## src/rtl/sprite_compositor.sv

```systemverilog
// rtl/sprite_compositor.sv - multi-sprite compositor: bouncing sprites over an animated background, 3-cycle pixel pipeline
module sprite_compositor #(
  parameter int NUM_SPRITES = 2,
  parameter int SPRITE_SIZE = 64,
  parameter int H_DISPLAY   = 640,
  parameter int V_DISPLAY   = 480,
  parameter int CB          = 2,
  parameter int STEP        = 1,
  parameter int AW          = 2 * $clog2(SPRITE_SIZE)
) (
  input  logic                          clk,
  input  logic                          rst,
  input  logic                          frame_tick,
  input  logic [9:0]                    hpos,
  input  logic [9:0]                    vpos,
  input  logic                          visible,
  input  logic [2:0]                    bg_mode,
  input  logic [3*CB-1:0]               bg_color,
  input  logic [NUM_SPRITES-1:0]        sprite_en,
  output logic [NUM_SPRITES*AW-1:0]     rom_addr,
  input  logic [NUM_SPRITES*3*CB-1:0]   rom_data,
  output logic [CB-1:0]                 R,
  output logic [CB-1:0]                 G,
  output logic [CB-1:0]                 B,
  output logic [3:0]                    bounce_count
);
  localparam int          LW      = $clog2(SPRITE_SIZE);
  localparam int          SW      = 10 + LW;
  localparam int          PW      = 3 * CB;
  localparam logic [9:0]  X_LIMIT = 10'(H_DISPLAY - SPRITE_SIZE);
  localparam logic [9:0]  Y_LIMIT = 10'(V_DISPLAY - SPRITE_SIZE);
  localparam logic [9:0]  STEP_V  = 10'(STEP);
  localparam logic [9:0]  SIZE_V  = 10'(SPRITE_SIZE);

  logic [9:0]                left_q [NUM_SPRITES];
  logic [9:0]                left_d [NUM_SPRITES];
  logic [9:0]                top_q  [NUM_SPRITES];
  logic [9:0]                top_d  [NUM_SPRITES];
  logic [NUM_SPRITES-1:0]    xdir_q, xdir_d, ydir_q, ydir_d;
  logic [3:0]                bounce_q, bounce_d;
  logic [9:0]                sc_q, sc_d;
  logic [NUM_SPRITES*AW-1:0] addr_q, addr_d;
  logic [NUM_SPRITES-1:0]    hit1_q, hit1_d, hit2_q, hit2_d;
  logic [PW-1:0]             bg1_q, bg1_d, bg2_q, bg2_d;
  logic                      vis1_q, vis1_d, vis2_q, vis2_d;
  logic [PW-1:0]             rgb_q, rgb_d;

  logic [9:0] dx [NUM_SPRITES];
  logic [9:0] dy [NUM_SPRITES];
  logic [9:0] hx, vy;
  logic [3:0] bounces;

  // Channel c takes its MSB from src[5+c]; the remaining bits repeat lsb.
  function automatic logic [PW-1:0] stripes(input logic [9:0] src, input logic lsb);
    logic [PW-1:0] s;
    for (int c = 0; c < 3; c++)
      for (int b = 0; b < CB; b++)
        s[c*CB+b] = (b == CB - 1) ? src[5+c] : lsb;
    return s;
  endfunction

  always_comb begin
    left_d   = left_q;
    top_d    = top_q;
    xdir_d   = xdir_q;
    ydir_d   = ydir_q;
    sc_d     = sc_q;
    bounces  = 4'd0;
    if (frame_tick) begin
      sc_d = sc_q + 10'd1;
      for (int i = 0; i < NUM_SPRITES; i++) begin
        if (xdir_q[i]) begin
          if (left_q[i] + STEP_V >= X_LIMIT) begin
            left_d[i] = X_LIMIT; xdir_d[i] = 1'b0; bounces = bounces + 4'd1;
          end else left_d[i] = left_q[i] + STEP_V;
        end else begin
          if (left_q[i] <= STEP_V) begin
            left_d[i] = 10'd0; xdir_d[i] = 1'b1; bounces = bounces + 4'd1;
          end else left_d[i] = left_q[i] - STEP_V;
        end
        if (ydir_q[i]) begin
          if (top_q[i] + STEP_V >= Y_LIMIT) begin
            top_d[i] = Y_LIMIT; ydir_d[i] = 1'b0; bounces = bounces + 4'd1;
          end else top_d[i] = top_q[i] + STEP_V;
        end else begin
          if (top_q[i] <= STEP_V) begin
            top_d[i] = 10'd0; ydir_d[i] = 1'b1; bounces = bounces + 4'd1;
          end else top_d[i] = top_q[i] - STEP_V;
        end
      end
    end
    bounce_d = bounce_q + bounces;

    // Stage 1: sprite-relative coordinates use the positions before any same-edge motion update.
    for (int i = 0; i < NUM_SPRITES; i++) begin
      dx[i] = hpos - left_q[i];
      dy[i] = vpos - top_q[i];
      hit1_d[i] = sprite_en[i] && (dx[i] < SIZE_V) && (dy[i] < SIZE_V);
      addr_d[i*AW +: AW] = AW'({dy[i], {LW{1'b0}}} + SW'(dx[i]));
    end
    hx = hpos + sc_q;
    vy = vpos + sc_q;
    case (bg_mode)
      3'd0:    bg1_d = bg_color;
      3'd1:    bg1_d = stripes(hpos, vpos[1]);
      3'd2:    bg1_d = stripes(vpos, hpos[1]);
      3'd3:    bg1_d = stripes(hx, vpos[1]);
      3'd4:    bg1_d = stripes(vy, hx[2]);
      3'd5:    bg1_d = {PW{hpos[5] ^ vpos[5]}};
      default: bg1_d = '0;
    endcase
    vis1_d = visible;

    hit2_d = hit1_q;
    bg2_d  = bg1_q;
    vis2_d = vis1_q;

    // Stage 3: scan high to low so the lowest opaque index is the last to claim the pixel.
    rgb_d = bg2_q;
    for (int i = NUM_SPRITES - 1; i >= 0; i--)
      if (hit2_q[i] && (rom_data[i*PW +: PW] != '0))
        rgb_d = rom_data[i*PW +: PW];
    if (!vis2_q) rgb_d = '0;
  end

  always_ff @(posedge clk) begin
    if (rst) begin
      for (int i = 0; i < NUM_SPRITES; i++) begin
        left_q[i] <= 10'(32 + 96 * i);
        top_q[i]  <= 10'(32 + 64 * i);
      end
      xdir_q   <= '1;
      ydir_q   <= '1;
      bounce_q <= 4'd0;
      sc_q     <= 10'd0;
      addr_q   <= '0;
      hit1_q   <= '0;
      hit2_q   <= '0;
      bg1_q    <= '0;
      bg2_q    <= '0;
      vis1_q   <= 1'b0;
      vis2_q   <= 1'b0;
      rgb_q    <= '0;
    end else begin
      left_q   <= left_d;
      top_q    <= top_d;
      xdir_q   <= xdir_d;
      ydir_q   <= ydir_d;
      bounce_q <= bounce_d;
      sc_q     <= sc_d;
      addr_q   <= addr_d;
      hit1_q   <= hit1_d;
      hit2_q   <= hit2_d;
      bg1_q    <= bg1_d;
      bg2_q    <= bg2_d;
      vis1_q   <= vis1_d;
      vis2_q   <= vis2_d;
      rgb_q    <= rgb_d;
    end
  end

  assign rom_addr     = addr_q;
  assign {R, G, B}    = rgb_q;
  assign bounce_count = bounce_q;
endmodule

```

## config.mk

```make
export PLATFORM = asap7
export DESIGN_NAME = sprite_compositor
export DESIGN_NICKNAME = d
export VERILOG_FILES = /design/src/rtl/sprite_compositor.sv
export SDC_FILE = /design/constraint.sdc
export NUM_CORES = 1
export LEC_CHECK = 0
export ABC_CLOCK_PERIOD_IN_PS = 550
export BUFFER_PORTS_ARGS = -buffer_cell BUFx4_ASAP7_75t_R
export CAP_MARGIN = 20
export CELL_PAD_IN_SITES_DETAIL_PLACEMENT = 1
export CELL_PAD_IN_SITES_GLOBAL_PLACEMENT = 1
export CORE_ASPECT_RATIO = 0.75
export CORE_MARGIN = 2.5
export CORE_UTILIZATION = 43
export CORNER = TC
export CTS_CLUSTER_SIZE = 8
export DETAILED_ROUTE_END_ITERATION = 8
export GPL_ROUTABILITY_DRIVEN = 0
export HOLD_SLACK_MARGIN = 6.0
export PLACE_DENSITY_LB_ADDON = 0.1
export SLEW_MARGIN = 20
export SYNTH_ARGS = -nofsm -noshare
export SYNTH_HDL_FRONTEND = slang
export SYNTH_SLANG_ARGS = --single-unit
```

## constraint.sdc

```tcl
# times in ps, capacitances in fF
create_clock -name clk -period 550 [get_ports clk]
set_clock_uncertainty 20 [all_clocks]
set_input_delay 110 -clock clk [delete_from_list [all_inputs] [get_ports clk]]
set_output_delay 110 -clock clk [all_outputs]
set_load 5 [all_outputs]
```

==> results by group <==
Outcome
  • Status: complete, no violations

Floorplanning
  • Row cnt: 51
  • Area of the die: 454 um^2
  • Core footprint: 258 um^2
  • # IOs: 81
  • Die H: 19.1 um
  • Die Wd: 23.8 um
  • Initial Util: 44.1%

Synth
  • Yosys top cell by area: DFFHQNx1
  • Sequential element share of the synthesized area: 26.6%
  • Most common cell in the netlist: INVx1
  • Mapped Cells: 937
  • Seq cells post-synth: 104
  • Avg Inst Size Synth: 0.122 um^2
  • Most area-consuming cells after synthesis: DFFHQNx1 27%, XNOR2x2 6.3%, FAx1 5.6%
  • Ys Warns: 1
  • FFs w/ async S/R, synth: 0%
  • Distinct cells, synth: 43
  • Syn Nets: 1,015
  • Mapped cell area: 114 um^2
  • Commonest cells in the netlist: 114 x INVx1, 104 x DFFHQNx1, 65 x BUFx2, 61 x AND2x2, 61 x AO21x1
  • Post-synth top flop: DFFHQNx1
  • Post-synth top area share: 26.6%

GRT
  • First-pass GRT wire length: 4320 um
  • Number of global-route vias before repair: 7,831
  • Total global routing overflow: 0
  • Largest net degree at the start of global routing: 60
  • Gr usage total: 7.43%

Cells and area
  • Final nets: 1,130
  • Area Overhead vs Synth: 13.9%
  • Fill count: 1,811
  • ANT cells: 0
  • Layout cell share with drive strength beyond 1: 42.4%

CTS
  • Buffer depth of the longest clock path: 2
  • Clk slew on worst S/H paths: 32 ps
  • CTS Buf Count: 9
  • CTS tree: built
  • Clk root buf: BUFx4
  • CTS Sinks: 104
  • Hold-fix buffers, CTS: 0
  • H-Tree Level Count: 3
  • Clock Latency Late Sink: 70 ps

STA
  • Worst-Margin Slew: 246 ps
  • Fin crit period: 539 ps
  • RSZ-0062 raised after global routing: yes
  • Rel. slew slack: 23.3%
  • Setup tns final: 0 ps
  • Final setup vio count: 0
  • Final Max Slew Viols: 0
  • Worst Slack Setup Final: 10.5 ps
  • Final Hold Fails: 0
  • Final worst path period share: 98.1%
  • Max frequency: 1.85 GHz

Setup path
  • Crit Path Class: flop to flop
  • Crit path largest cell delay: 62 ps
  • Worst Path Required: 588 ps
  • Critical path buffer and inverter count: 3
  • CP max stage cell: OR5x1
  • CP top delay family: simple AND/OR/NAND/NOR gates
  • Arrival time worst endpoint: 578 ps
  • CP cell instances: OR5x1, OR4x1, AO31x2, NAND2x1, INVx1, FAx1, BUFx3, INVx3, OR4x1, OR3x1, AND4x1, FAx1, XNOR2x2, XNOR2x1, AND2x2
  • CP max FO: 4
  • Crit end category: flop
  • Reg2reg setup slack: 11 ps
  • CP Launch Type: flop

Drt
  • Antenna viol nets, final: 0
  • Detailed router's first-iteration violation count: 191
  • Wire per inst: 2.44 um
  • Routed vias/inst: 7.45
  • Drc violations: 0
  • Final wirelength: 2830 um
  • Initial DRT Pass Iterations: 4
  • Vias: 8,629

Power and ir drop
  • Sw Ratio: 33.7%
  • P_int: 0.403 mW
  • VDD IR max: 1.64 mV
  • PwrDens: 4690 mW/mm^2
  • Part of the power in registers: 42.3%
  • Comb pwr share: 37.1%
  • Leakage power: 124 nW
  • Clk pwr share: 20.6%
  • NetSw: 0.205 mW

Min path
  • Worst Hold Class: flop to flop

Place
  • Dpl hpwl: 2210 um
  • IO Port Bufs: 80
  • Pre-CTS WS: -46.5 ps

Job
  • MaxCap Viol Count: 0
-- layout by cell type, fill, tap and decap left out, drive strengths merged --
cell type / n
BUF: 188
OA221: 3
INV: 120
OA33: 1
AO21: 62
AOI21: 20
AND4: 11
AOI221: 2
AND5: 4
OA21: 41
NOR3: 3
OA31: 4
OAI22: 1
AND2: 61
NOR2: 53
AO32: 18
OR3: 34
XOR2: 17
XNOR2: 46
DFFHQN: 104
AO33: 1
AO31: 1
AO22: 3
AND3: 49
OR4: 18
NAND2: 43
NAND3: 5
AOI211: 4
OA22: 4
AOI22: 2
AO221: 10
OA211: 18
OAI21: 16
OR5: 6
OR2: 21
MAJ: 31
FA: 31
-- metrics by stage --
| step | std cells | total power, mW | area (um^2) | util, % | hold slack, ps |
|---|---|---|---|---|---|
| final | 1158 | 0.609 | 130 | 50.3 | 26.4 |
| after global routing | 1158 | 0.629 | 130 | 50.3 | 30.5 |
| after CTS | 1150 | 0.611 | 129 | 50.0 | 26.2 |
| after detailed placement | 1135 | 0.492 | 127 | 49.4 | 29.6 |
| after global placement | 1135 | 0.491 | 127 | 49.4 | 29.7 |
| after floorplan | 937 | 0.434 | 114 | - | 28.9 |
-- repair_timing --
item / in CTS / in global routing
hold endpoints to repair: 0 / 0
gates resized for setup: 0 / 4
setup buffers: 0 / 8
endpoints found under the setup margin: 0 / 6
-- sequential cells by signal (all words and copies together) (netlist names) --
name	cells
rom_addr	24
xdir_q	2
sc_q	8
rgb_q	6
vis1_q	1
bounce_count	4
vis2_q	1
bg2_q	6
hit1_q	2
left_q	20
hit2_q	2
bg1_q	6
top_q	20
ydir_q	2
-- layout make-up --
class / count / area [um^2] / share of cell area (%)
Tap cell: 102 / 2.97 / 2.29
Inverter: 115 / 5.13 / 3.96
Multi-Input combinational cell: 644 / 72.9 / 56.1
Sequential cell: 104 / 30.3 / 23.4
Clock buffer: 10 / 1.12 / 0.865
Clock inverter: 5 / 0.496 / 0.382
Timing Repair Buffer: 178 / 16.9 / 13.0
-- logic make-up after synthesis --
group                      count (synthesis)  synth area share, %
AOI/OAI and AO/OA                        211                 21.2
xor gates and xnor gates                  63                 8.88
adders and majority gates                 62                 9.13
buffers and inverters                    189                 9.40
DFF                                      104                 26.6
and+or+nand+nor                          308                 24.8
-- worst register-to-register path: cells and delay by family, from the launching register on --
family / cells / stage delay (ps)
AND/OR/NAND/NOR: 7 / 234
adder cells (fa/ha/maj): 2 / 80
XOR/XNOR: 2 / 56
buffers and inverters: 3 / 56
AO/OA/AOI/OAI: 1 / 23
flip-flops: 1 / 60
-- power by group through the flow --
stage | combinational (mW) | sequential [mW] | clock, mW
global placement | 0.223 | 0.268 | 0
floorplan | 0.170 | 0.264 | 0
detailed placement | 0.224 | 0.268 | 0
finish | 0.226 | 0.258 | 0.126
global route | 0.236 | 0.258 | 0.134
CTS | 0.225 | 0.258 | 0.128
-- path summary, 6_finish.rpt --
check                                             from                    endpoint  cells after the start
worst min-delay path               bg1_q[5]$_SDFF_PP0_         bg2_q[5]$_SDFF_PP0_                      1
worst min register to register     bg1_q[5]$_SDFF_PP0_         bg2_q[5]$_SDFF_PP0_                      1
worst max register to register  top_q[14]$_SDFFE_PP0P_  bounce_count[2]$_SDFF_PP0_                     15
worst max-delay path            top_q[14]$_SDFFE_PP0P_  bounce_count[2]$_SDFF_PP0_                     15
-- metal layers --
layer  up-vias  wire, um  GRT usage, %
M7           -         0             0
M6           0         0             0
M5           0        74          1.48
M4          62       213          1.84
M3         393      1260          13.5
M2        4854      1280          19.3
M1        3320         -             -
No activity file was read; power rests on OpenSTA's default activity.
